## config.mk

```make
export PLATFORM = ihp-sg13g2
export DESIGN_NAME = fetch_unit
export DESIGN_NICKNAME = d
export VERILOG_FILES = /design/src/rtl/fetch_pkg.sv /design/src/rtl/branch_predictor.sv /design/src/rtl/fetch_unit.sv
export SDC_FILE = /design/constraint.sdc
export NUM_CORES = 1
export LEC_CHECK = 0
export ABC_AREA = 1
export ABC_CLOCK_PERIOD_IN_PS = 800
export BUFFER_PORTS_ARGS = -buffer_cell sg13g2_buf_1
export CAP_MARGIN = 25
export CORE_AREA = 18 18 81 84
export DETAILED_ROUTE_END_ITERATION = 8
export DIE_AREA = 0 0 99 102
export GPL_ROUTABILITY_DRIVEN = 1
export PLACE_DENSITY_LB_ADDON = 0.25
export SYNTH_ARGS = -nofsm -noshare
export SYNTH_HDL_FRONTEND = slang
export SYNTH_HIERARCHICAL = 1
export SYNTH_SLANG_ARGS = --single-unit
export TNS_END_PERCENT = 100
```

## constraint.sdc

```tcl
create_clock -name clk -period 0.8 [get_ports clk]
set_clock_uncertainty 0.15 [all_clocks]
set_input_delay 0.16 -clock clk [delete_from_list [all_inputs] [get_ports clk]]
set_output_delay 0.16 -clock clk [all_outputs]
set_load 0.02 [all_outputs]
```

## src/rtl/fetch_pkg.sv

```systemverilog
// rtl/fetch_pkg.sv - shared counter encodings, BTB entry type and NOP constant for the fetch stage
package fetch_pkg;

  // 2-bit saturating branch-history counter states
  typedef logic [1:0] bht_ctr_t;
  localparam bht_ctr_t SNT = 2'b00;
  localparam bht_ctr_t WNT = 2'b01;
  localparam bht_ctr_t WT  = 2'b10;
  localparam bht_ctr_t ST  = 2'b11;

  // Tag and target fields are sized for the widest supported PC; narrower PCs are zero-extended
  localparam int BTB_FIELD_W = 16;

  typedef struct packed {
    logic                   valid;
    logic [BTB_FIELD_W-1:0] tag;
    logic [BTB_FIELD_W-1:0] target;
  } btb_entry_t;

  localparam logic [31:0] NOP_INST = 32'h0000_0013;

endpackage

```

## src/rtl/branch_predictor.sv

```systemverilog
// rtl/branch_predictor.sv - BHT + BTB direction/target predictor, built only under FETCH_BP_EN
`ifdef FETCH_BP_EN
module branch_predictor
  import fetch_pkg::*;
#(
  parameter int PC_BITS      = 5,
  parameter int BHT_IDX_BITS = 3
) (
  input  logic               clk,
  input  logic               rst,
  input  logic [PC_BITS-1:0] i_lookup_pc,
  output logic               o_pred_taken,
  output logic [PC_BITS-1:0] o_pred_target,
  input  logic               i_upd_valid,
  input  logic [PC_BITS-1:0] i_upd_pc,
  input  logic               i_upd_taken,
  input  logic [PC_BITS-1:0] i_upd_target
);

  localparam int ENTRIES  = 1 << BHT_IDX_BITS;
  localparam int TAG_BITS = PC_BITS - BHT_IDX_BITS;

  bht_ctr_t   r_bht [ENTRIES];
  btb_entry_t r_btb [ENTRIES];

  logic [BHT_IDX_BITS-1:0] w_lk_idx;
  logic [TAG_BITS-1:0]     w_lk_tag;
  logic [BHT_IDX_BITS-1:0] w_up_idx;
  logic [TAG_BITS-1:0]     w_up_tag;
  bht_ctr_t                w_lk_ctr;
  btb_entry_t              w_lk_entry;
  bht_ctr_t                w_up_cur;
  bht_ctr_t                w_up_ctr;

  assign w_lk_idx   = i_lookup_pc[BHT_IDX_BITS-1:0];
  assign w_lk_tag   = i_lookup_pc[PC_BITS-1:BHT_IDX_BITS];
  assign w_up_idx   = i_upd_pc[BHT_IDX_BITS-1:0];
  assign w_up_tag   = i_upd_pc[PC_BITS-1:BHT_IDX_BITS];
  assign w_lk_ctr   = r_bht[w_lk_idx];
  assign w_lk_entry = r_btb[w_lk_idx];
  assign w_up_cur   = r_bht[w_up_idx];

  // Lookup reads registered state only, so a same-cycle update is seen one cycle later
  assign o_pred_taken  = ((w_lk_ctr == WT) || (w_lk_ctr == ST)) && w_lk_entry.valid &&
                         (w_lk_entry.tag == BTB_FIELD_W'(w_lk_tag));
  assign o_pred_target = PC_BITS'(w_lk_entry.target);

  // Saturating increment on taken, saturating decrement on not-taken
  always_comb begin
    w_up_ctr = w_up_cur;
    if (i_upd_taken) begin
      if (w_up_cur != ST) w_up_ctr = w_up_cur + 2'd1;
    end else begin
      if (w_up_cur != SNT) w_up_ctr = w_up_cur - 2'd1;
    end
  end

  // Counter table: reset to weakly not-taken, train on every resolved branch
  always_ff @(posedge clk or posedge rst) begin
    if (rst) begin
      r_bht <= '{default: WNT};
    end else if (i_upd_valid) begin
      r_bht[w_up_idx] <= w_up_ctr;
    end
  end

  // Target buffer: only taken branches allocate; not-taken leaves the entry alone
  always_ff @(posedge clk or posedge rst) begin
    if (rst) begin
      r_btb <= '{default: btb_entry_t'('0)};
    end else if (i_upd_valid && i_upd_taken) begin
      r_btb[w_up_idx] <= '{valid: 1'b1,
                           tag: BTB_FIELD_W'(w_up_tag),
                           target: BTB_FIELD_W'(i_upd_target)};
    end
  end

endmodule
`endif

```

## src/rtl/fetch_unit.sv

```systemverilog
// rtl/fetch_unit.sv - PC register and next-PC select; predictor included when FETCH_BP_EN is defined
module fetch_unit
  import fetch_pkg::*;
#(
  parameter int XLEN         = 32,
  parameter int PC_BITS      = 5,
  parameter int BHT_IDX_BITS = 3,
  parameter int RESET_PC     = 0
) (
  input  logic               clk,
  input  logic               rst,
  input  logic               stall_F,
  input  logic               EX_taken,
  input  logic [PC_BITS-1:0] EX_target,
  input  logic               EX_br_valid,
  input  logic [PC_BITS-1:0] EX_br_pc,
  input  logic               EX_br_outcome,
  input  logic [PC_BITS-1:0] EX_br_target,
  output logic [PC_BITS-1:0] imem_addr,
  input  logic [XLEN-1:0]    imem_rdata,
  output logic [PC_BITS-1:0] F_pc,
  output logic [XLEN-1:0]    F_inst,
  output logic               F_BP_taken
);

  logic [PC_BITS-1:0] r_pc;
  logic [PC_BITS-1:0] w_pc_plus1;
  logic [PC_BITS-1:0] w_next_pc;
  logic               w_bp_taken;
  logic [PC_BITS-1:0] w_bp_target;

  assign w_pc_plus1 = r_pc + PC_BITS'(1);

`ifdef FETCH_BP_EN
  branch_predictor #(
    .PC_BITS      (PC_BITS),
    .BHT_IDX_BITS (BHT_IDX_BITS)
  ) u_bp (
    .clk           (clk),
    .rst           (rst),
    .i_lookup_pc   (r_pc),
    .o_pred_taken  (w_bp_taken),
    .o_pred_target (w_bp_target),
    .i_upd_valid   (EX_br_valid),
    .i_upd_pc      (EX_br_pc),
    .i_upd_taken   (EX_br_outcome),
    .i_upd_target  (EX_br_target)
  );
`else
  logic w_unused_br;
  assign w_bp_taken  = 1'b0;
  assign w_bp_target = w_pc_plus1;
  assign w_unused_br = ^{EX_br_valid, EX_br_pc, EX_br_outcome, EX_br_target, BHT_IDX_BITS};
`endif

  // Next PC: redirect beats stall, stall beats prediction, otherwise sequential with wrap
  always_comb begin
    w_next_pc = w_pc_plus1;
    if (EX_taken)        w_next_pc = EX_target;
    else if (stall_F)    w_next_pc = r_pc;
    else if (w_bp_taken) w_next_pc = w_bp_target;
  end

  // PC register, forced to the reset vector asynchronously
  always_ff @(posedge clk or posedge rst) begin
    if (rst) r_pc <= PC_BITS'(RESET_PC);
    else     r_pc <= w_next_pc;
  end

  assign F_pc       = r_pc;
  assign imem_addr  = r_pc;
  assign F_inst     = imem_rdata;
  assign F_BP_taken = w_bp_taken;

endmodule

```

-- After elaboration in Yosys (flattened, before gate mapping)
Cells that the tools add are included.
- output and inout port bits: 43
- register bits after elaboration: 5
- word-level logic and storage cells: 5
- input bits: 53
- mux-type cells: 2
- equality and inequality tests: 1
- add/subtract/negate cells: 1
- operators by type and width (cell ; number):
    5-bit 2-to-1 mux ; 2
    5-bit by 1-bit adder with 5-bit output, second input constant ; 1
    2-bit by 1-bit != test with 1-bit output, second input constant ; 1

-- Logic depth before layout (Yosys ltp)
- depth in word-level cells: 3
- gate-level depth with buffers: 6
- gate-level depth less buffers: 6

-- Worst setup path before layout
No wires, ideal clock.
- path kind: register to register
- start point: register r_pc[0], in the netlist F_pc[0]
- end point: register r_pc[4], in the netlist F_pc[4]
- clock period less this slack: 0.866 ns
- required time: 0.532 ns
- cell stages (with the launch flop): 7
- path buffers: 0
- library setup time: 0.118 ns
- arrival: 0.598 ns
- path slack: -0.066 ns
- cells stage by stage: dfrbpq_1 > nand2_2 > nor2b_2 > nand2_2 > nand2_2 > nand3_1 > nand2_1
- longest elaborated chain between the ends: 3
- ends and longest elaborated chain (what ; line ; RTL):
    from (decl) ; fetch_unit.sv:26 ; logic [PC_BITS-1:0] r_pc;
    from (signal assigned) ; fetch_unit.sv:66 ; if (rst) r_pc <= PC_BITS'(RESET_PC);
    from (signal assigned) ; fetch_unit.sv:67 ; else r_pc <= w_next_pc;
    5-bit by 1-bit adder with 5-bit output ; fetch_unit.sv:32 ; assign w_pc_plus1 = r_pc + PC_BITS'(1);
    5-bit 2-to-1 mux ; fetch_unit.sv:60 ; else if (stall_F) w_next_pc = r_pc;
    5-bit 2-to-1 mux ; fetch_unit.sv:59 ; if (EX_taken) w_next_pc = EX_target;
Every way passes these cells. The select of a mux whose other input is x is not followed.
A chain may end at the register's enable or synchronous reset.

-- Worst setup path after layout
Same ends and word-level chain as after synthesis.

==> results_dict.tcl <==
set metrics [dict create \
    first_global_vias 338 \
    grt_start_max_net_pins 7 \
    antennaDiodeCount 0 \
    vias_per_cell 5.06 \
    core-area_um2 4010 \
    status "finished with violations" \
    critical_path_required_ps 680 \
    postRouteWirelength_mm 1.59 \
    worstHoldPathCells 3 \
    cell_row_count 17 \
    cellInternalPower_uw 630 \
    number_of_pins_with_negative_max_slew_slack_in_the_final_report 0 \
    setup_viol_count_final 11 \
    well_tap_count 0 \
    holdPathEnd "F_pc[1]" \
    synth.yosys.seq_area_share_pct 30.9 \
    cpPeakStageDelay_ps 210 \
    final.min_clock_period_ps 833 \
    pwr_density_cell_nw_per_um2 868 \
    post_synth_and_or_nand_nor_area_fraction_pct 20.6 \
    number_of_antenna_violations_at_the_first_check_in_global_routing 0 \
    netSwitchingPower_uw 209 \
    max_slew.worst_pin.slew_ps 178 \
    worst_slack_ps -33.2 \
    final_nets 122 \
    post-place-ws_ps -73.2 \
    synth_top_cell_area_share_pct 34.8 \
    holdBufCountCts 0 \
    power_frac_comb_pct 34.6 \
    finalHoldViolCount 0 \
    drv_fanout 0 \
    hold_class "primary input to flop" \
    vdd.ir_drop.worst_v 0.00305 \
    initial_core_util_pct 19.8 \
    floorplan.die.width_um 99 \
    yosys.area_share.xor_xnor_pct 3.66 \
    metal4RoutedLength_um 23 \
    worstHoldStart "EX_target[1]" \
    synth_cell_types 16 \
    numCtsBuffers 3 \
    ant_nets 0 \
    chipHeight_um 102 \
    synth-compound-area-share_pct 6.39 \
    rsz_0062_raised_after_global_routing "true" \
    cts_buffer_depth 2 \
    fin_util_pct 24.1 \
    initialDrtViolationCount 15 \
    num_vias 344 \
    clkPwrFrac_pct 18.2 \
    switching_share_pct 24.9 \
    critical-path-top-cell-by-count "sg13g2_nand2_2" \
    worstPathBufferInverterCount 0 \
    grt_first_pass_wirelength_mm 2.32 \
    critical_path.top_delay_family "simple AND/OR/NAND/NOR gates" \
    worst-r2r-cell-count 6 \
    groute.usage.overall_pct 2.23 \
    timing.critical_path.slowest_stage_cell "sg13g2_dfrbpq_2" \
    share_of_cells_above_drive_strength_1_pct 38.2 \
    most_instantiated_flip_flop_cell_in_the_synthesis_netlist "sg13g2_dfrbpq_1" \
    io_pins 96 \
    synth.top_cells.by_area "sg13g2_buf_1, sg13g2_dfrbpq_1, sg13g2_nand2_2" \
    setup.worst_path.class "flop to flop" \
    slew_headroom_pct 92.9 \
    yosys_register_bits 5 \
    tritoncts_num_sinks 5 \
    path_clk_slew_ps 40 \
    cts_root_buffer "sg13g2_buf_2" \
    max_freq_mhz 1200 \
    wl_per_cell_um 23.4 \
    netlist.top_cell.by_area "sg13g2_buf_1" \
    reg2reg_from "F_pc[0]" \
    synthCells 73 \
    detail_route.first_pass.iterations 3 \
    detail_route.wirelength.metal2_um 895 \
    overflow 0 \
    leakage_nw 198 \
    synthesis.area_um2 793 \
    gpl.final_weighted_congestion 0.440 \
    synth.cells.most_frequent "sg13g2_buf_1, sg13g2_dfrbpq_1, sg13g2_inv_1, sg13g2_nand2_1" \
    largest_family_of_logic_cells_by_synthesized_area "buffers and inverters" \
    synthMostInstantiatedCell "sg13g2_buf_1" \
    synth.yosys.warnings 3 \
    area_delta_synth_final_pct 22.0 \
    drt_drc_violations_left 0 \
    tritoncts "done" \
    syn_nets 126 \
    p_seq_share_pct 47.2 \
    floorplan.die_area_um2 10100 \
    port_buffers 18 \
    path_cells "nand2_2 > nor2b_2 > nand2_2 > nand2_2 > nand3_1 > nand2_1" \
    max_ffs_per_register 5 \
    critical_path_arrival_ps 720 \
    syn_avg_cell_area_um2 10.9 \
    synth_mux_area_share_pct 0 \
    r2r_setup_slack_ps -30 \
    worstReg2RegEnd "F_pc[4]" \
    post-route-period-util_pct 104 \
    clk_latency_ps 150 \
    clock_tree.htree_level_count 1 \
    maxCapViolations 0 \
    dr_wl_metal3_um 670 \
    critical_path.max_fanout 3 \
    detailed_place_hpwl_mm 1.24 \
    filler_cell_count 284 \
    failing_checks "negative setup slack" \
    start_kind "flop" \
    worstSetupEndpointType "flop" \
]
[logic make-up after synthesis]
kind of cell	Yosys count
AO/OA/AOI/OAI	5
XOR/XNOR	2
buffers and inverters	42
flip-flops	5
other	1
AND/OR/NAND/NOR	18
[area by class of cell]
class                      instances  area (um2)  share of cell area, %
sequential                         5         254                   26.3
multi-input combinational         25         243                   25.1
inverter                           4        21.8                   2.25
clock inverter                     1        5.44                  0.563
clock buffer                       3        27.2                   2.81
timing repair buffer              29         408                   42.2
tie                                1        7.26                  0.750
[stage by stage]
stage          area [um2]  total power [mW]  hold WS, ps  cells  setup TNS, ps
5_1_grt               967             0.872         36.8     68           -548
3_5_place_dp          711             0.553          170     61           -275
6_report              967             0.839         33.7     68           -151
4_1_cts               929             0.821         34.1     67           -205
3_3_place_gp          711             0.553          170     61           -270
2_1_floorplan         798             0.577          127     73          -15.0
[metal layers]
layer   up-vias  track usage (%)  part of all wire (%)
Metal4        0            0.188                   1.4
Metal2      148             5.88                    56
Metal1      186                -                     -
Metal5        -                0                     0
Metal3       10             3.16                    42
[how the worst max path moves through the flow]
stage | from | to | slack, ps | depth (start not counted)
2_1_floorplan | F_pc[1] | F_pc[4] | -10 | 6
3_3_place_gp | EX_taken | F_pc[2] | -70 | 4
3_5_place_dp | EX_taken | F_pc[2] | -70 | 4
4_1_cts | F_pc[0] | F_pc[4] | -40 | 6
5_1_grt | F_pc[0] | F_pc[4] | -100 | 5
6_report | F_pc[0] | F_pc[4] | -30 | 6
[power by group through the flow]
| stage | Sequential (mW) | Clock, mW | Combinational, mW |
|---|---|---|---|
| floorplan | 0.412 | 0 | 0.165 |
| finish | 0.396 | 0.153 | 0.290 |
| detailed placement | 0.392 | 0 | 0.162 |
| global route | 0.400 | 0.165 | 0.308 |
| CTS | 0.397 | 0.156 | 0.268 |
| global placement | 0.391 | 0 | 0.162 |
[placed cells by master, fill, tap and decap left out, types with 2 or more instances in the layout]
cell type	instances
sg13g2_buf_2	4
sg13g2_nand2_1	4
sg13g2_buf_8	12
sg13g2_nand2_2	3
sg13g2_nor2_1	2
sg13g2_nor3_1	2
sg13g2_a22oi_1	3
sg13g2_inv_1	5
sg13g2_dfrbpq_2	5
sg13g2_o21ai_1	2
sg13g2_nand3_1	3
sg13g2_buf_1	16
sg13g2_nor2b_1	2
[what timing repair did]
action | 4_1_cts | 5_1_grt
setup endpoints to repair | 13 | 13
gates resized for setup | 26 | 1
pin swaps | 1 | 0
setup buffers | 2 | 1
[worst min-delay path: stages]
cell            delay [ps]
sg13g2_buf_1            50
sg13g2_nor2b_1          50
sg13g2_nor3_1           40
Power figures use the tool's default switching activity.
